### src/rtl/rv_mem_pkg.sv
// Shared definitions for the I/D memory port arbiter: owner encoding and the
// response tag carried alongside every issued BRAM access.
package rv_mem_pkg;

    localparam logic OWN_I   = 1'b0;
    localparam logic OWN_D   = 1'b1;
    localparam int   WSTRB_W = 4;

    typedef struct packed {
        logic valid;
        logic owner;
        logic is_write;
    } rsp_tag_t;

    localparam int       TAG_W     = $bits(rsp_tag_t);
    localparam rsp_tag_t TAG_EMPTY = '{valid: 1'b0, owner: OWN_I, is_write: 1'b0};

endpackage

### src/rtl/rr_arb2.sv
// Two-way round-robin arbiter; prio_r names the requester that wins the next tie
// and only moves when a grant is actually given.
module rr_arb2
    import rv_mem_pkg::*;
(
    input  logic       clk,
    input  logic       rst,
    input  logic [1:0] req,
    output logic [1:0] grant
);

    logic [1:0] grant_s;
    logic       prio_r;

    // grant selection; nothing is granted while reset is held
    always_comb begin
        grant_s = 2'b00;
        if (rst) begin
            grant_s = 2'b00;
        end else if (req[OWN_I] && (!req[OWN_D] || prio_r == OWN_I)) begin
            grant_s[OWN_I] = 1'b1;
        end else if (req[OWN_D]) begin
            grant_s[OWN_D] = 1'b1;
        end else begin
            grant_s = 2'b00;
        end
    end

    // priority pointer hands the next tie to whoever was not just served
    always_ff @(posedge clk or posedge rst) begin
        if (rst) begin
            prio_r <= OWN_I;
        end else if (grant_s[OWN_I]) begin
            prio_r <= OWN_D;
        end else if (grant_s[OWN_D]) begin
            prio_r <= OWN_I;
        end else begin
            prio_r <= prio_r;
        end
    end

    assign grant = grant_s;

endmodule

### src/rtl/mem_port_arbiter.sv
// Shares one single-port BRAM between the fetch (I) and load/store (D) ports:
// zero-latency round-robin issue plus an in-order tag pipeline that routes responses.
module mem_port_arbiter
    import rv_mem_pkg::*;
#(
    parameter int ADDR_W  = 32,
    parameter int DATA_W  = 32,
    parameter int MEM_AW  = 12,
    parameter int MEM_LAT = 1
) (
    input  logic               clk,
    input  logic               rst,
    input  logic               i_req,
    input  logic [ADDR_W-1:0]  i_addr,
    output logic               i_ready,
    output logic               i_rvalid,
    output logic [DATA_W-1:0]  i_rdata,
    input  logic               d_req,
    input  logic [WSTRB_W-1:0] d_we,
    input  logic [ADDR_W-1:0]  d_addr,
    input  logic [DATA_W-1:0]  d_wdata,
    output logic               d_ready,
    output logic               d_rvalid,
    output logic [DATA_W-1:0]  d_rdata,
    output logic               mem_en,
    output logic [WSTRB_W-1:0] mem_we,
    output logic [MEM_AW-1:0]  mem_addr,
    output logic [DATA_W-1:0]  mem_wdata,
    input  logic [DATA_W-1:0]  mem_rdata,
    output logic               busy
);

    logic [1:0]             grant_s;
    rsp_tag_t               new_tag_s;
    rsp_tag_t               out_tag_s;
    rsp_tag_t [MEM_LAT-1:0] tag_r;
    logic                   unused_addr_s;

    rr_arb2 u_rr_arb2 (
        .clk   (clk),
        .rst   (rst),
        .req   ({d_req, i_req}),
        .grant (grant_s)
    );

    assign i_ready = grant_s[OWN_I];
    assign d_ready = grant_s[OWN_D];

    // Byte offset and bits above the BRAM window are dropped, so addresses wrap.
    assign unused_addr_s = ^{i_addr[ADDR_W-1:MEM_AW+2], i_addr[1:0],
                             d_addr[ADDR_W-1:MEM_AW+2], d_addr[1:0]};

    // issue mux: granted port drives the BRAM directly and builds its response tag
    always_comb begin
        mem_en    = 1'b0;
        mem_we    = {WSTRB_W{1'b0}};
        mem_addr  = {MEM_AW{1'b0}};
        mem_wdata = {DATA_W{1'b0}};
        new_tag_s = TAG_EMPTY;
        if (grant_s[OWN_D]) begin
            mem_en    = 1'b1;
            mem_we    = d_we;
            mem_addr  = d_addr[MEM_AW+1:2];
            mem_wdata = d_wdata;
            new_tag_s = '{valid: 1'b1, owner: OWN_D, is_write: (d_we != {WSTRB_W{1'b0}})};
        end else if (grant_s[OWN_I]) begin
            mem_en    = 1'b1;
            mem_addr  = i_addr[MEM_AW+1:2];
            new_tag_s = '{valid: 1'b1, owner: OWN_I, is_write: 1'b0};
        end else begin
            mem_en    = 1'b0;
        end
    end

    // tag shift register aligned with the BRAM read latency; reset drops in-flight tags
    always_ff @(posedge clk or posedge rst) begin
        if (rst) begin
            tag_r <= {MEM_LAT{TAG_EMPTY}};
        end else begin
            tag_r[0] <= new_tag_s;
            for (int k = 1; k < MEM_LAT; k++) begin
                tag_r[k] <= tag_r[k-1];
            end
        end
    end

    // response routing from the last tag stage; write acks return zero data
    always_comb begin
        out_tag_s = tag_r[MEM_LAT-1];
        busy      = 1'b0;
        for (int k = 0; k < MEM_LAT; k++) begin
            busy = busy | tag_r[k].valid;
        end
        i_rvalid = out_tag_s.valid & (out_tag_s.owner == OWN_I);
        d_rvalid = out_tag_s.valid & (out_tag_s.owner == OWN_D);
        if (i_rvalid) begin
            i_rdata = mem_rdata;
        end else begin
            i_rdata = {DATA_W{1'b0}};
        end
        if (d_rvalid && !out_tag_s.is_write) begin
            d_rdata = mem_rdata;
        end else begin
            d_rdata = {DATA_W{1'b0}};
        end
    end

endmodule

### config.mk
export PLATFORM = asap7
export DESIGN_NAME = mem_port_arbiter
export DESIGN_NICKNAME = d
export VERILOG_FILES = /design/src/rtl/rv_mem_pkg.sv /design/src/rtl/rr_arb2.sv /design/src/rtl/mem_port_arbiter.sv
export SDC_FILE = /design/constraint.sdc
export NUM_CORES = 1
export LEC_CHECK = 0
export BUFFER_PORTS_ARGS = -buffer_cell BUFx2_ASAP7_75t_R
export CAP_MARGIN = 10
export CORE_ASPECT_RATIO = 0.75
export CORE_MARGIN = 1.5
export CORE_UTILIZATION = 25
export CORNER = BC
export DETAILED_ROUTE_END_ITERATION = 8
export PLACE_DENSITY = 0.76
export SYNTH_ARGS = -nofsm -noshare
export SYNTH_HDL_FRONTEND = slang
export SYNTH_HIERARCHICAL = 1
export SYNTH_MINIMUM_KEEP_SIZE = 0
export SYNTH_SLANG_ARGS = --single-unit
### constraint.sdc
# times in ps, capacitances in fF
create_clock -name clk -period 225 [get_ports clk]
set_input_delay 0 -clock clk [delete_from_list [all_inputs] [get_ports clk]]
set_output_delay 0 -clock clk [all_outputs]
set_load 3 [all_outputs]
### asap7_excerpts/config.mk
# Excerpt of asap7/config.mk
# The design's config.mk overrides what is set with ?=.
export DONT_USE_CELLS          = *x1p*_ASAP7* *xp*_ASAP7*
export DONT_USE_CELLS          += SDF* ICG*
export IO_PLACER_H             ?= M4
export IO_PLACER_V             ?= M5
export PLACE_DENSITY ?= 0.60
export MIN_ROUTING_LAYER       ?= M2
export MIN_CLK_ROUTING_LAYER   ?= M4
export MAX_ROUTING_LAYER       ?= M7
### asap7_excerpts/tech.lef
# Excerpt of asap7/lef/asap7_tech_1x_201209.lef
LAYER M2
  TYPE ROUTING ;
  DIRECTION HORIZONTAL ;
  WIDTH 0.018 ;
  PITCH 0.045 0.036 ;
END M2
LAYER M3
  TYPE ROUTING ;
  DIRECTION VERTICAL ;
  PITCH 0.036 ;
  WIDTH 0.018 ;
END M3
LAYER M4
  TYPE ROUTING ;
  DIRECTION HORIZONTAL ;
  PITCH 0.048 ;
  WIDTH 0.024 ;
END M4
LAYER M5
  TYPE ROUTING ;
  DIRECTION VERTICAL ;
  PITCH 0.048 ;
  WIDTH 0.024 ;
END M5
LAYER M6
  TYPE ROUTING ;
  DIRECTION HORIZONTAL ;
  PITCH 0.064 ;
  WIDTH 0.032 ;
END M6
LAYER M7
  TYPE ROUTING ;
  DIRECTION VERTICAL ;
  PITCH 0.064 ;
  WIDTH 0.032 ;
  TYPE ROUTING ;
  DIRECTION VERTICAL ;
END M7
# Excerpt of asap7/lef/asap7sc7p5t_28_R_1x_220121a.lef
SITE asap7sc7p5t
  CLASS CORE ;
  SIZE 0.054 BY 0.270 ;
END asap7sc7p5t
### asap7_excerpts/setRC.tcl
# Excerpt of asap7/setRC.tcl
# Resistance in kohm and capacitance in fF, per um of wire. Final timing uses extracted values instead.
set_layer_rc -layer M2 -resistance 4.62311E-02 -capacitance 1.84542E-01
set_layer_rc -layer M3 -resistance 3.63251E-02 -capacitance 1.53955E-01
set_layer_rc -layer M4 -resistance 2.03083E-02 -capacitance 1.89434E-01
set_layer_rc -layer M5 -resistance 1.93005E-02 -capacitance 1.71593E-01
set_layer_rc -layer M6 -resistance 1.18619E-02 -capacitance 1.76146E-01
set_layer_rc -layer M7 -resistance 1.25311E-02 -capacitance 1.47030E-01
set_wire_rc -signal -resistance 3.23151E-02 -capacitance 1.73323E-01
set_wire_rc -clock -resistance 5.13971E-02 -capacitance 1.44549E-01
### asap7_excerpts/cells.lib
/* Excerpt of the cell library that the flow read, with its values unchanged. It holds, for a
   selection of cell families, the type with the most instances after synthesis of run 1. It also
   covers part of the worst setup path after layout of run 1. Some of that path's arcs have their
   delay table, with only the index points near the path's slews and loads. Of an arc's conditions,
   only those that set its delay on the path are kept. The other tables are samples, cut to their
   first index points. Units and nominal conditions, the same in each file, are given once.
   Everything else is left out. */
/* asap7/lib/NLDM/asap7sc7p5t_AO_RVT_FF_nldm_211120.lib.gz */
library (asap7sc7p5t_AO_RVT_FF_nldm_211120) {
  delay_model : table_lookup;
  capacitive_load_unit (1,ff);
  leakage_power_unit : "1pW";
  time_unit : "1ps";
  voltage_unit : "1V";
  nom_temperature : 0;
  nom_voltage : 0.77;
  operating_conditions (PVT_0P77V_0C) {
    process : 1;
    temperature : 0;
    voltage : 0.77;
  }
  lu_table_template (delay_template_7x7_x1) {
    variable_1 : input_net_transition;
    variable_2 : total_output_net_capacitance;
  }
  cell (AOI21x1_ASAP7_75t_R) {
    area : 0.11664;
    pin (Y) {
      direction : output;
      function : "(!A1 * !B) + (!A2 * !B)";
      max_capacitance : 23.04;
      timing () {
        related_pin : "A2";
        timing_sense : negative_unate;
        timing_type : combinational;
        cell_fall (delay_template_7x7_x1) {
          index_1 ("20, 40");
          index_2 ("5.76, 11.52");
          values ( \
            "19.2672, 30.7599", \
            "22.8223, 34.6304" \
          );
        }
      }
    }
    pin (A1) {
      direction : input;
      capacitance : 1.23979;
      rise_capacitance : 1.22328;
      fall_capacitance : 1.23979;
    }
    pin (A2) {
      direction : input;
      capacitance : 1.08977;
      rise_capacitance : 1.08884;
      fall_capacitance : 1.08977;
    }
    pin (B) {
      direction : input;
      capacitance : 1.24162;
      rise_capacitance : 1.24162;
      fall_capacitance : 1.23913;
    }
  }
}
/* asap7/lib/NLDM/asap7sc7p5t_INVBUF_RVT_FF_nldm_220122.lib.gz */
library (asap7sc7p5t_INVBUF_RVT_FF_nldm_211120) {
  lu_table_template (delay_template_7x7_x1) {
    variable_1 : input_net_transition;
    variable_2 : total_output_net_capacitance;
  }
  cell (BUFx2_ASAP7_75t_R) {
    area : 0.0729;
    leakage_power () {
      value : 86.9786;
    }
    pin (Y) {
      direction : output;
      function : "A";
      max_capacitance : 92.16;
    }
    pin (A) {
      direction : input;
      capacitance : 0.577042;
      rise_capacitance : 0.577042;
      fall_capacitance : 0.576706;
    }
  }
  cell (BUFx3_ASAP7_75t_R) {
    area : 0.08748;
    pin (Y) {
      direction : output;
      function : "A";
      max_capacitance : 92.16;
      timing () {
        related_pin : "A";
        timing_sense : positive_unate;
        timing_type : combinational;
        cell_fall (delay_template_7x7_x1) {
          index_1 ("20, 40, 80, 160");
          index_2 ("5.76, 11.52, 23.04");
          values ( \
            "21.196, 26.0084, 35.091", \
            "26.0286, 30.9357, 40.0614", \
            "32.795, 37.8172, 47.0131", \
            "42.1467, 47.4446, 56.6964" \
          );
        }
      }
    }
    pin (A) {
      direction : input;
      capacitance : 0.693513;
      rise_capacitance : 0.693366;
      fall_capacitance : 0.693513;
    }
  }
}
/* asap7/lib/NLDM/asap7sc7p5t_OA_RVT_FF_nldm_211120.lib.gz */
library (asap7sc7p5t_OA_RVT_FF_nldm_211120) {
  lu_table_template (delay_template_7x7_x1) {
    variable_1 : input_net_transition;
    variable_2 : total_output_net_capacitance;
  }
  cell (OAI21x1_ASAP7_75t_R) {
    area : 0.11664;
    leakage_power () {
      value : 91.5746;
    }
    pin (Y) {
      direction : output;
      function : "(!A1 * !A2) + (!B)";
      max_capacitance : 46.08;
      timing () {
        related_pin : "B";
        timing_sense : negative_unate;
        timing_type : combinational;
        when : "(!A1 * A2)";
        cell_fall (delay_template_7x7_x1) {
          index_1 ("20, 40");
          index_2 ("0.72, 1.44");
          values ( \
            "9.66994, 11.7389", \
            "12.1052, 14.8063" \
          );
        }
      }
    }
    pin (A1) {
      direction : input;
      capacitance : 1.23921;
      rise_capacitance : 1.23921;
      fall_capacitance : 1.22492;
    }
    pin (A2) {
      direction : input;
      capacitance : 1.07892;
      rise_capacitance : 1.07761;
      fall_capacitance : 1.07892;
    }
    pin (B) {
      direction : input;
      capacitance : 1.37889;
      rise_capacitance : 1.37827;
      fall_capacitance : 1.37889;
    }
  }
}
/* asap7/lib/NLDM/asap7sc7p5t_SIMPLE_RVT_FF_nldm_211120.lib.gz */
library (asap7sc7p5t_SIMPLE_RVT_FF_nldm_250407) {
  lu_table_template (delay_template_7x7) {
    variable_1 : input_net_transition;
    variable_2 : total_output_net_capacitance;
  }
  power_lut_template (power_template_7x7) {
    variable_1 : input_transition_time;
    variable_2 : total_output_net_capacitance;
  }
  cell (AND3x1_ASAP7_75t_R) {
    area : 0.08748;
    cell_leakage_power : 64.4823;
    leakage_power () {
      value : 64.4823;
    }
    pin (Y) {
      direction : output;
      function : "(A * B * C)";
      max_capacitance : 46.08;
      internal_power () {
        related_pin : "C";
        rise_power (power_template_7x7) {
          index_1 ("5, 10");
          index_2 ("0.72, 1.44, 2.88");
          values ( \
            "0.362125, 0.371959, 0.383826", \
            "0.351447, 0.361175, 0.373079" \
          );
        }
      }
    }
    pin (A) {
      direction : input;
      capacitance : 0.653322;
      rise_capacitance : 0.652422;
      fall_capacitance : 0.653322;
    }
    pin (B) {
      direction : input;
      capacitance : 0.612447;
      rise_capacitance : 0.612447;
      fall_capacitance : 0.601276;
    }
    pin (C) {
      direction : input;
      capacitance : 0.645417;
      rise_capacitance : 0.645417;
      fall_capacitance : 0.633478;
    }
  }
  cell (NAND2x1_ASAP7_75t_R) {
    area : 0.08748;
    cell_leakage_power : 73.0228;
    leakage_power () {
      value : 73.0228;
    }
    pin (Y) {
      direction : output;
      function : "(!A) + (!B)";
      max_capacitance : 46.08;
      timing () {
        related_pin : "A";
        timing_sense : negative_unate;
        timing_type : combinational;
        cell_rise (delay_template_7x7) {
          index_1 ("40, 80");
          index_2 ("0.72, 1.44");
          values ( \
            "16.4925, 19.5726", \
            "22.6271, 26.6672" \
          );
        }
      }
      internal_power () {
        related_pin : "B";
        rise_power (power_template_7x7) {
          index_1 ("5, 10");
          index_2 ("0.72, 1.44, 2.88");
          values ( \
            "0.258992, 0.283162, 0.305277", \
            "0.236216, 0.257186, 0.281577" \
          );
        }
      }
    }
    pin (A) {
      direction : input;
      capacitance : 1.07898;
      rise_capacitance : 1.07898;
      fall_capacitance : 1.04531;
    }
    pin (B) {
      direction : input;
      capacitance : 1.08055;
      rise_capacitance : 1.07894;
      fall_capacitance : 1.08055;
    }
  }
}
/* asap7/lib/NLDM/asap7sc7p5t_SEQ_RVT_FF_nldm_220123.lib */
library (asap7sc7p5t_SEQ_RVT_FF_nldm_220123) {
  lu_table_template (delay_template_7x7) {
    variable_1 : input_net_transition;
    variable_2 : total_output_net_capacitance;
  }
  cell (DFFASRHQNx1_ASAP7_75t_R) {
    area : 0.37908;
    leakage_power () {
      value : 190.671;
    }
    pin (QN) {
      direction : output;
      function : "IQN";
      max_capacitance : 46.08;
      timing () {
        related_pin : "CLK";
        timing_sense : non_unate;
        timing_type : rising_edge;
        cell_rise (delay_template_7x7) {
          index_1 ("5, 10, 20");
          index_2 ("1.44, 2.88, 5.76");
          values ( \
            "40.4758, 46.3054, 55.9834", \
            "42.001, 47.8334, 57.5094", \
            "44.7092, 50.5411, 60.2201" \
          );
        }
      }
    }
    pin (CLK) {
      direction : input;
      capacitance : 0.503152;
      rise_capacitance : 0.503152;
      fall_capacitance : 0.502958;
    }
    pin (D) {
      direction : input;
      capacitance : 0.623429;
      rise_capacitance : 0.623429;
      fall_capacitance : 0.620511;
    }
    pin (RESETN) {
      direction : input;
      capacitance : 0.802909;
      rise_capacitance : 0.802909;
      fall_capacitance : 0.800303;
    }
    pin (SETN) {
      direction : input;
      capacitance : 1.16446;
      rise_capacitance : 1.16211;
      fall_capacitance : 1.16446;
    }
    ff (IQN,IQNN) {
      clear : "!SETN";
      clocked_on : "CLK";
      next_state : "!D";
      preset : "!RESETN";
    }
  }
}
Word level (Yosys, flattened, before mapping)
Index checks and enable logic that the tools add are counted.

Register bits: 4. Input bits: 136. Output and inout bits: 118. Logic and storage cells: 31.

Multiplexer cells: 16. Bitwise logic cells: 4. Reductions and logical operators: 7.

Operators by type and width (count): $mux W32 (3); $mux W12 (2); $mux W1 (7); $mux W3 (2); $mux W4 (1); $reduce_bool A4 Y1 (1); $and A1 B1 Y1 (2); $logic_and A1 B1 Y1 (2); $logic_not A1 Y1 (2); $mux W2 (1); $not A1 Y1 (2); $reduce_bool A2 Y1 (1); $logic_or A1 B1 Y1 (1).

Depth between registers and ports, before layout
Gate-level depths: netlist of run 1.

Depth in word-level cells: 7. Depth in mapped cells: 7. Mapped depth without buffers: 5.

Modules after synthesis
Netlist of run 1, hierarchy kept.

By module, submodules not included: mem_port_arbiter (instances 1, cells each 168, area each 16.082 µm², sequential area each 1.137 µm²); rr_arb2 (instances 1, cells each 10, area each 1.079 µm², sequential area each 0.379 µm²).

Least setup slack after synthesis of run 1
No wires, ideal clock.

Kind: register to register. Start: register u_rr_arb2.prio_r. End: register tag_r (netlist bit busy). Setup time: 15.4 ps. Arrival: 134.5 ps. Required time: 209.6 ps. Setup slack: 75.2 ps. Stages on the path, launching flop included: 5. Buffers on the path: 2. Period minus slack after synthesis: 149.8 ps. Cell sequence: DFFASRHQNx1 -> AOI21x1 -> BUFx3 -> BUFx2 -> OR2x2.

Elaborated cells on any way between the ends: 8. Classes of those cells: mux: 5; bitwise: 1; reduce/logical: 2.

RTL lines: from (decl) (line rr_arb2.sv:13) `logic prio_r;`; from (signal assigned) (line rr_arb2.sv:38) `prio_r <= prio_r;`; $not A1 Y1 (line rr_arb2.sv:20) `end else if (req[OWN_I] && (!req[OWN_D] || prio_r == OWN_I)) begin`; $logic_or A1 B1 Y1 (line rr_arb2.sv:20); $logic_and A1 B1 Y1 (line rr_arb2.sv:20); $mux W1 (line rr_arb2.sv:20); $mux W2 (line rr_arb2.sv:18) `if (rst) begin`; named net d_ready (line mem_port_arbiter.sv:22) `output logic d_ready,`; $mux W3 (line mem_port_arbiter.sv:60) `if (grant_s[OWN_D]) begin`; to (signal assigned) (line mem_port_arbiter.sv:78) `tag_r <= {MEM_LAT{TAG_EMPTY}};`; to (signal, indexed assignment) (line mem_port_arbiter.sv:82) `tag_r[k] <= tag_r[k-1];`; to (decl) (line mem_port_arbiter.sv:36) `rsp_tag_t [MEM_LAT-1:0] tag_r;`.

The timed path passes the listed nets, and every way through them passes these cells. A chain may end at the register's enable or synchronous reset.

Worst setup path after layout of run 1
Start: register u_rr_arb2.prio_r. End: output port mem_addr[1].

Cells in the longest elaborated chain, start to end: 7. Elaborated cells on any way between the ends: 8. Classes of those cells: mux: 5; bitwise: 1; reduce/logical: 2.

Ends and longest elaborated chain: $not A1 Y1 (*) (line rr_arb2.sv:20); $logic_or A1 B1 Y1 (*) (line rr_arb2.sv:20); $logic_and A1 B1 Y1 (*) (line rr_arb2.sv:20); $mux W1 (line rr_arb2.sv:20); $mux W2 (*) (line rr_arb2.sv:18); $mux W12 (line mem_port_arbiter.sv:66) `end else if (grant_s[OWN_I]) begin`; $mux W12 (*) (line mem_port_arbiter.sv:60); to (decl) (line mem_port_arbiter.sv:27) `output logic [MEM_AW-1:0] mem_addr,`.

Mark *: on every way between the ends. The rest lies on a longest branch, timed or not.

Cells and area after synthesis of run 1, for the excerpt's cell types
Instances and area: AND3x1 (count 54, area 4.724 µm²); NAND2x1 (count 25, area 2.187 µm²); BUFx2 (count 13, area 0.948 µm²); OAI21x1 (count 12, area 1.400 µm²); DFFASRHQNx1 (count 4, area 1.516 µm²); BUFx3 (count 4, area 0.350 µm²); AOI21x1 (count 1, area 0.117 µm²); other types (11) (count 65, area 5.919 µm²); all cells (count 178, area 17.161 µm²).

Cell delays on the worst setup path of the routed design of run 1
With extracted wires. A load is pins plus wire; the timer also models wire resistance, so a delay can differ from the table's value at that load.

Kind: register to output. Clock arrival at the launching flip-flop: 25.0 ps.

Arcs: DFFASRHQNx1 (timing arc CLK to QN, transitions rise to rise, input wire delay 0.0 ps, slew at the input 7.4 ps, fanout 4, output load 3.42 fF, cell delay 48.5 ps); AOI21x1 (timing arc A2 to Y, transitions rise to fall, input wire delay 0.7 ps, slew at the input 31.4 ps, fanout 12, output load 8.42 fF, cell delay 26.1 ps); BUFx3 (timing arc A to Y, transitions fall to fall, input wire delay 0.8 ps, slew at the input 45.3 ps, fanout 29, output load 20.05 fF, cell delay 37.0 ps); NAND2x1 (timing arc A to Y, transitions fall to rise, input wire delay 3.3 ps, slew at the input 41.2 ps, fanout 1, output load 1.41 fF, cell delay 19.6 ps); OAI21x1 (timing arc B to Y, transitions rise to fall, input wire delay 0.1 ps, slew at the input 21.0 ps, fanout 1, output load 0.67 fF, cell delay 9.6 ps); BUFx2 (timing arc A to Y, transitions fall to fall, input wire delay 0.1 ps, slew at the input 11.1 ps, fanout 1, output load 3.40 fF, cell delay 18.1 ps).

Arrival: 189.4 ps. Required time: 225.0 ps. Setup slack: 35.6 ps.

==> results_tabular.tex, run 1 <==
\begin{tabular}{lr}
\hline
Metric & Value \\
\hline
\multicolumn{2}{l}{\textbf{Route}} \\
\quad Avg Vias per Cell & 5.76 \\
\quad Detailed-route DRC error count & 0 \\
\quad 1st-iter DRT viols & 42 \\
\quad First-pass detailed-route iteration total & 4 \\
\quad Number of nets still failing antenna checks after routing & 0 \\
\quad Final WL & 871 µm \\
\quad Via count & 2513 \\
\quad Routed wirelength normalized by instance count & 2.00 µm \\
\multicolumn{2}{l}{\textbf{STA}} \\
\quad Total of endpoints with negative setup slack in the final report & 0 \\
\quad Number of hold violations in the final report & 0 \\
\quad Transition at the pin with the smallest max-transition slack & 97.1 ps \\
\quad Highest clock rate & 5280 MHz \\
\quad TNS Setup & 0 ps \\
\quad RSZ-0062 raised after global routing & no \\
\quad Worst setup margin & 35.6 ps \\
\quad Worst slew margin & 0.696 \\
\quad Shortest clock period the worst path allows after layout & 189 ps \\
\quad Count of final max-slew check failures & 0 \\
\quad Share of the clock period used by the worst path & 0.842 \\
\quad Worst-case clock skew & 1.13 ps \\
\multicolumn{2}{l}{\textbf{Floorplanning}} \\
\quad Area of the die & 128 µm² \\
\quad Number of ports placed on the die boundary & 254 \\
\quad Effective utilization at floorplan & 0.257 \\
\quad Core region area & 66.7 µm² \\
\quad Die extent in y & 10.2 µm \\
\quad Die span in x & 12.6 µm \\
\quad Row cnt & 26 \\
\multicolumn{2}{l}{\textbf{Cells and area}} \\
\quad Non-Filler Cell Area, Final & 33.4 µm² \\
\quad Layout filler cell count & 388 \\
\quad Final core occ & 0.500 \\
\quad Share of cells above drive strength 1 & 0.729 \\
\quad Post-layout nets & 522 \\
\quad Number of antenna diodes & 0 \\
\quad Cell Count, Final, Fillers Out & 436 \\
\quad Synthesis-to-finish area growth & 94.4\% \\
\multicolumn{2}{l}{\textbf{Global route}} \\
\quad Pin count of the biggest net entering global routing & 35 \\
\quad Global-route congestion overflow total & 0 \\
\quad Total Routing Usage GR & 0.0787 \\
\quad Number of global-route vias before repair & 2450 \\
\quad Global-route wire length before repair & 1280 µm \\
\multicolumn{2}{l}{\textbf{Clock network}} \\
\quad Number of setup buffers added after CTS & 0 \\
\quad CTS Buf Count & 3 \\
\quad Clock slew at the register clock pins of the worst setup and hold paths & 7 ps \\
\quad Post-cts gate resize count & 0 \\
\quad Clock tree from TritonCTS & built \\
\quad H-tree depth reported by CTS & 1 \\
\quad Worst-Skew Late Latency & 25 ps \\
\quad Clock net sink count & 4 \\
\quad Clock tree root buffer cell & BUFx2\_ASAP7\_75t\_R \\
\quad Hold-fix buffers at CTS & 4 \\
\quad Longest Clk Path Bufs & 2 \\
\multicolumn{2}{l}{\textbf{Power}} \\
\quad Net switching share of the total power & 0.471 \\
\quad Int Power & 0.142 mW \\
\quad VDD IR max & 1.88 mV \\
\quad Sw power & 0.127 mW \\
\quad Power density of the placed cells & 8060 nW/µm² \\
\quad Combinational Power Share & 0.796 \\
\quad Leakage & 22.7 nW \\
\quad Clk pwr share & 0.103 \\
\quad Power share of the sequential group & 0.101 \\
\multicolumn{2}{l}{\textbf{Synth}} \\
\quad Count of cell types in the netlist & 18 \\
\quad Netlist area before placement & 17.2 µm² \\
\quad Synth Area per Inst & 0.0964 µm² \\
\quad Register area share after synthesis & 0.0884 \\
\quad Count of yosys warnings during synthesis & 33 \\
\quad Top-area cell type share of the netlist area & 0.275 \\
\quad Post-synthesis register bit count & 4 \\
\quad Yosys top cell by area & AND3x1\_ASAP7\_75t\_R \\
\quad Synthesized netlist cell count & 178 \\
\quad Cell types with the largest area share after synthesis & AND3x1\_ASAP7\_75t\_R 28\%, AND2x2\_ASAP7\_75t\_R 19\%, NAND2x1\_ASAP7\_75t\_R 13\% \\
\multicolumn{2}{l}{\textbf{Critical path}} \\
\quad List of cells traversed by the critical path & AOI21x1 -> BUFx3 -> NAND2x1 -> OAI21x1 -> BUFx2 \\
\quad Capture instance of the worst register-to-register path & busy\$\_DFF\_PP0\_ \\
\quad Critical path buffers and inverters & 2 \\
\quad Launch instance of the worst register-to-register path & u\_rr\_arb2/prio\_r\$\_DFFE\_PP0P\_ \\
\quad Endpoint class of the critical path & output port \\
\quad Critical path data required time & 225 ps \\
\quad Startpoint Class & register \\
\quad Internal reg-to-reg setup slack & 73 ps \\
\quad Dominant delay contributor by cell family on the critical path & buffers and inverters \\
\quad Slowest stage cell on the critical path & DFFASRHQNx1\_ASAP7\_75t\_R \\
\quad Stage delay of the slowest cell on the critical path & 49 ps \\
\quad CP max FO & 29 \\
\quad Number of cells traversed by the worst register-to-register path & 3 \\
\quad Category of the most critical setup path & reg -> out \\
\quad Data arrival time of the critical path & 189 ps \\
\multicolumn{2}{l}{\textbf{Placed design}} \\
\quad Total instance count after detailed placement & 429 \\
\quad Placed Area & 32.8 µm² \\
\quad Count of buffers from port buffering & 213 \\
\quad Worst-case setup slack after placement & 64.4 ps \\
\quad HPWL after DPL & 765 µm \\
\quad Routability Congestion & 0.601 \\
\multicolumn{2}{l}{\textbf{Flow run}} \\
\quad Number of max-cap violations & 0 \\
\multicolumn{2}{l}{\textbf{Hold path}} \\
\quad Worst min-delay path class & in -> async \\
\multicolumn{2}{l}{\textbf{Run status}} \\
\quad Result of the run & finished clean \\
\hline
\end{tabular}
## power groups by stage
stage          registers [mW]  logic (mW)  clock network [mW]
2_1_floorplan          0.0272       0.126                   0
3_3_place_gp           0.0273       0.212                   0
3_5_place_dp           0.0273       0.214                   0
4_1_cts                0.0271       0.216              0.0286
5_1_grt                0.0273       0.223              0.0299
6_report               0.0271       0.214              0.0277
## tightest hold or removal path, stage by stage
cell and delay (ps):
BUFx2_ASAP7_75t_R 11, BUFx2_ASAP7_75t_R 12, BUFx2_ASAP7_75t_R 14, INVx1_ASAP7_75t_R 10
## kinds of logic (layout without fill, tap and decap cells)
group / count (synthesis) / in the layout / share of synthesized area
buffers and inverters: 26 / 230 / 0.124
other: 2 / 4 / 0.00510
AO/OA/AOI/OAI: 15 / 15 / 0.101
AND/OR/NAND/NOR: 131 / 131 / 0.681
flip-flops: 4 / 4 / 0.0884
## cell usage after synthesis (all sizes together)
master / count
AND2: 38
AND3: 65
AO21: 1
AOI21: 1
BUF: 21
DFFASRHQN: 4
INV: 5
NAND2: 25
NOR2: 1
OA211: 1
OAI21: 12
OR2: 1
OR4: 1
TIEHI: 2
## worst max-delay path by stage
stage | slack [ps] | cells after the start | start | to
after floorplan | 75 | 4 | u_rr_arb2/prio_r$_DFFE_PP0P_ | busy$_DFF_PP0_
after detailed placement | 64 | 5 | u_rr_arb2/prio_r$_DFFE_PP0P_ | mem_addr[1]
final | 36 | 5 | u_rr_arb2/prio_r$_DFFE_PP0P_ | mem_addr[1]
after global placement | 65 | 5 | u_rr_arb2/prio_r$_DFFE_PP0P_ | mem_addr[1]
after global routing | 27 | 5 | u_rr_arb2/prio_r$_DFFE_PP0P_ | mem_addr[1]
after CTS | 34 | 5 | u_rr_arb2/prio_r$_DFFE_PP0P_ | mem_addr[1]
## registers in the layout, indices dropped and copies added, names as in the netlist
signal and cells:
busy 1, out_tag_s 2, u_rr_arb2/prio_r 1
## per-stage QoR
| stage | hold slack [ps] | total power, mW |
|---|---|---|
| after floorplan | -13.7 | 0.154 |
| after global placement | 1.42 | 0.240 |
| after detailed placement | 1.17 | 0.241 |
| after CTS | 0.870 | 0.272 |
| after global routing | 1.19 | 0.280 |
| final | 1.94 | 0.269 |
## layout by cell type, fill, tap and decap left out
cell type	instances
NAND2x1_ASAP7_75t_R	25
OAI21x1_ASAP7_75t_R	12
NOR2x2_ASAP7_75t_R	1
AND2x2_ASAP7_75t_R	38
AND3x1_ASAP7_75t_R	54
OR4x1_ASAP7_75t_R	1
BUFx2_ASAP7_75t_R	220
OR2x2_ASAP7_75t_R	1
AO21x2_ASAP7_75t_R	1
OA211x2_ASAP7_75t_R	1
TIEHIx1_ASAP7_75t_R	4
DFFASRHQNx1_ASAP7_75t_R	4
BUFx3_ASAP7_75t_R	5
AOI21x1_ASAP7_75t_R	1
AND3x2_ASAP7_75t_R	11
INVx1_ASAP7_75t_R	3
INVx2_ASAP7_75t_R	2
## layer usage
metal	vias up	track usage	wire [µm]
M7	-	0	0
M6	0	0	0
M5	0	0.0348	70
M4	74	0.0822	187
M3	295	0.124	306
M2	1147	0.151	306
M1	997	-	-
## cell type report
cell class                      count  area (µm²)  share of cell area
Tie cell                            4       0.175             0.00524
Inverter                            5       0.248             0.00743
Timing Repair Buffer              222        16.3               0.487
Tap cell                           52        1.52              0.0455
Sequential cell                     4        1.52              0.0455
Multi-Input combinational cell    146        13.4               0.403
Clock buffer                        3       0.219             0.00656
Note: power is estimated with default switching activity, not from simulation.
==> run 2: changes to the inputs <==
==> constraint.sdc (replaced) <==
# times in ps, capacitances in fF
create_clock -name clk -period 190 [get_ports clk]
set_input_delay 0 -clock clk [delete_from_list [all_inputs] [get_ports clk]]
set_output_delay 0 -clock clk [all_outputs]
set_load 3 [all_outputs]
==> run 2 against run 1 <==
Sequential power increased by 18%; routed wire length increased by 1.4%; final cell count unchanged; clock skew is essentially flat; hold slack worse by 0.87 ps; critical path depth decreased by 1; non-clock buffer count is the same; global-route usage barely moved; critical path type unchanged; largest power group unchanged.
==> results_tabular.tex, run 2 (synthesis results as in run 1) <==
\begin{tabular}{lr}
\hline
Metric & Value \\
\hline
\multicolumn{2}{l}{\textbf{Run status}} \\
\quad Result of the run & finished clean \\
\multicolumn{2}{l}{\textbf{Global route}} \\
\quad Global-route congestion overflow total & 0 \\
\quad Pin count of the biggest net entering global routing & 40 \\
\quad Global-route wire length before repair & 1280 µm \\
\quad Total Routing Usage GR & 0.0788 \\
\quad Number of global-route vias before repair & 2433 \\
\multicolumn{2}{l}{\textbf{Flow run}} \\
\quad Number of max-cap violations & 0 \\
\multicolumn{2}{l}{\textbf{Route}} \\
\quad Detailed-route DRC error count & 0 \\
\quad First-pass detailed-route iteration total & 4 \\
\quad Via count & 2570 \\
\quad Routed wirelength normalized by instance count & 2.03 µm \\
\quad Number of nets still failing antenna checks after routing & 0 \\
\quad Avg Vias per Cell & 5.89 \\
\quad Final WL & 883 µm \\
\quad 1st-iter DRT viols & 42 \\
\multicolumn{2}{l}{\textbf{Cells and area}} \\
\quad Synthesis-to-finish area growth & 94.7\% \\
\quad Layout filler cell count & 377 \\
\quad Most common cell after layout, fill and taps aside & BUFx2\_ASAP7\_75t\_R \\
\quad Post-layout nets & 522 \\
\quad Largest register FFs & 2 \\
\quad Non-Filler Cell Area, Final & 33.4 µm² \\
\quad Share of cells above drive strength 1 & 0.729 \\
\quad Number of antenna diodes & 0 \\
\quad Commonest cells after routing, fill and taps aside & 220 x BUFx2\_ASAP7\_75t\_R, 54 x AND3x1\_ASAP7\_75t\_R, 38 x AND2x2\_ASAP7\_75t\_R \\
\multicolumn{2}{l}{\textbf{Power}} \\
\quad Leakage & 22.7 nW \\
\quad VDD IR max & 2.08 mV \\
\quad Power density of the placed cells & 9590 nW/µm² \\
\multicolumn{2}{l}{\textbf{Critical path}} \\
\quad Number of cells traversed by the worst register-to-register path & 2 \\
\quad Stage delay of the slowest cell on the critical path & 49 ps \\
\quad CP max FO & 14 \\
\quad Data arrival time of the critical path & 173 ps \\
\quad Worst setup path startpoint & u\_rr\_arb2/prio\_r\$\_DFFE\_PP0P\_ \\
\quad Internal reg-to-reg setup slack & 54 ps \\
\quad Endpoint class of the critical path & output port \\
\quad Endpoint of the most critical setup path & mem\_addr[9] \\
\quad Critical path data required time & 190 ps \\
\quad Capture instance of the worst register-to-register path & busy\$\_DFF\_PP0\_ \\
\quad Startpoint Class & register \\
\quad Launch instance of the worst register-to-register path & u\_rr\_arb2/prio\_r\$\_DFFE\_PP0P\_ \\
\quad List of cells traversed by the critical path & OA211x2 -> NAND2x1 -> OAI21x1 -> BUFx2 \\
\quad Category of the most critical setup path & reg -> out \\
\quad Slowest stage cell on the critical path & DFFASRHQNx1\_ASAP7\_75t\_R \\
\multicolumn{2}{l}{\textbf{Clock network}} \\
\quad Worst-Skew Late Latency & 25 ps \\
\quad Clock net sink count & 4 \\
\quad Longest Clk Path Bufs & 2 \\
\quad Clock tree from TritonCTS & built \\
\quad Clock slew at the register clock pins of the worst setup and hold paths & 8 ps \\
\quad Number of setup buffers added after CTS & 0 \\
\quad Post-cts gate resize count & 0 \\
\quad H-tree depth reported by CTS & 1 \\
\quad Clock tree root buffer cell & BUFx2\_ASAP7\_75t\_R \\
\quad CTS Buf Count & 3 \\
\multicolumn{2}{l}{\textbf{STA}} \\
\quad Worst slew margin & 0.716 \\
\quad RSZ-0062 raised after global routing & no \\
\quad Count of final max-slew check failures & 0 \\
\quad Shortest clock period the worst path allows after layout & 173 ps \\
\quad Worst-case clock skew & 1.16 ps \\
\quad Highest clock rate & 5780 MHz \\
\quad Share of the clock period used by the worst path & 0.911 \\
\quad TNS Setup & 0 ps \\
\quad Number of hold violations in the final report & 0 \\
\quad Transition at the pin with the smallest max-transition slack & 91.0 ps \\
\quad Total of endpoints with negative setup slack in the final report & 0 \\
\multicolumn{2}{l}{\textbf{Hold path}} \\
\quad Worst min-delay path class & in -> async \\
\multicolumn{2}{l}{\textbf{Floorplanning}} \\
\quad Area of the die & 128 µm² \\
\quad Core region area & 66.7 µm² \\
\quad Row cnt & 26 \\
\quad Number of ports placed on the die boundary & 254 \\
\quad Effective utilization at floorplan & 0.257 \\
\quad Die span in x & 12.6 µm \\
\quad Die extent in y & 10.2 µm \\
\multicolumn{2}{l}{\textbf{Placed design}} \\
\quad Placed Area & 32.9 µm² \\
\quad HPWL after DPL & 768 µm \\
\quad Routability Congestion & 0.605 \\
\quad Count of buffers from port buffering & 213 \\
\hline
\end{tabular}
-- run 2: worst max-delay path, delay by kind of cell (launching register included) --
kind                   cells  cell delay, ps
AOI/OAI and AO/OA          2              55
buffers and inverters      1              18
DFF                        1              49
and+or+nand+nor            1              20
-- run 2: power by group --
group          internal [mW]  switching [mW]  total [mW]
registers             0.0281         0.00384      0.0320
clock network         0.0208          0.0129      0.0337
logic                  0.120           0.135       0.255
-- run 2: final cells by class --
type,instances,area (µm²),share of cell area
clock buffers,3,0.219,0.00654
flip-flops and latches,4,1.52,0.0454
tie cells,4,0.175,0.00524
inverters,5,0.248,0.00742
multi-input cells,146,13.4,0.402
repair buffers,222,16.3,0.488
well taps,52,1.52,0.0454
-- run 2: per-layer routing --
metal	vias up	wire length [µm]	global-route usage
M7	-	0	0
M4	78	186	0.0828
M5	0	74	0.0361
M3	279	306	0.122
M6	0	0	0
M1	997	-	-
M2	1216	315	0.152
-- run 2: metrics by stage --
step,power [mW],worst slack (ps),std cells,util,hold WS [ps]
2_1_floorplan,0.182,40.2,180,-,-13.7
3_3_place_gp,0.284,46.3,429,0.493,1.48
3_5_place_dp,0.287,45.6,429,0.493,1.66
4_1_cts,0.323,17.8,436,0.501,1.44
5_1_grt,0.333,8.45,436,0.501,1.72
6_report,0.320,16.9,436,0.501,1.07
-- run 2: timing repair --
action | CTS | global route
endpoints found under the setup margin | 0 | 0
endpoints found under the hold margin | 5 | 0
hold buffers | 4 | 0
-- run 2: worst min path at each step --
| stage | cells after the start | startpoint | endpoint | slack [ps] |
|---|---|---|---|---|
| after floorplan | 1 | rst | u_rr_arb2/prio_r$_DFFE_PP0P_ | -14 |
| after global placement | 2 | rst | u_rr_arb2/prio_r$_DFFE_PP0P_ | 1 |
| after detailed placement | 2 | rst | u_rr_arb2/prio_r$_DFFE_PP0P_ | 2 |
| after CTS | 3 | i_req | u_rr_arb2/prio_r$_DFFE_PP0P_ | 1 |
| after global routing | 4 | rst | out_tag_s[1]$_DFF_PP0_ | 2 |
| final | 4 | rst | out_tag_s[1]$_DFF_PP0_ | 1 |
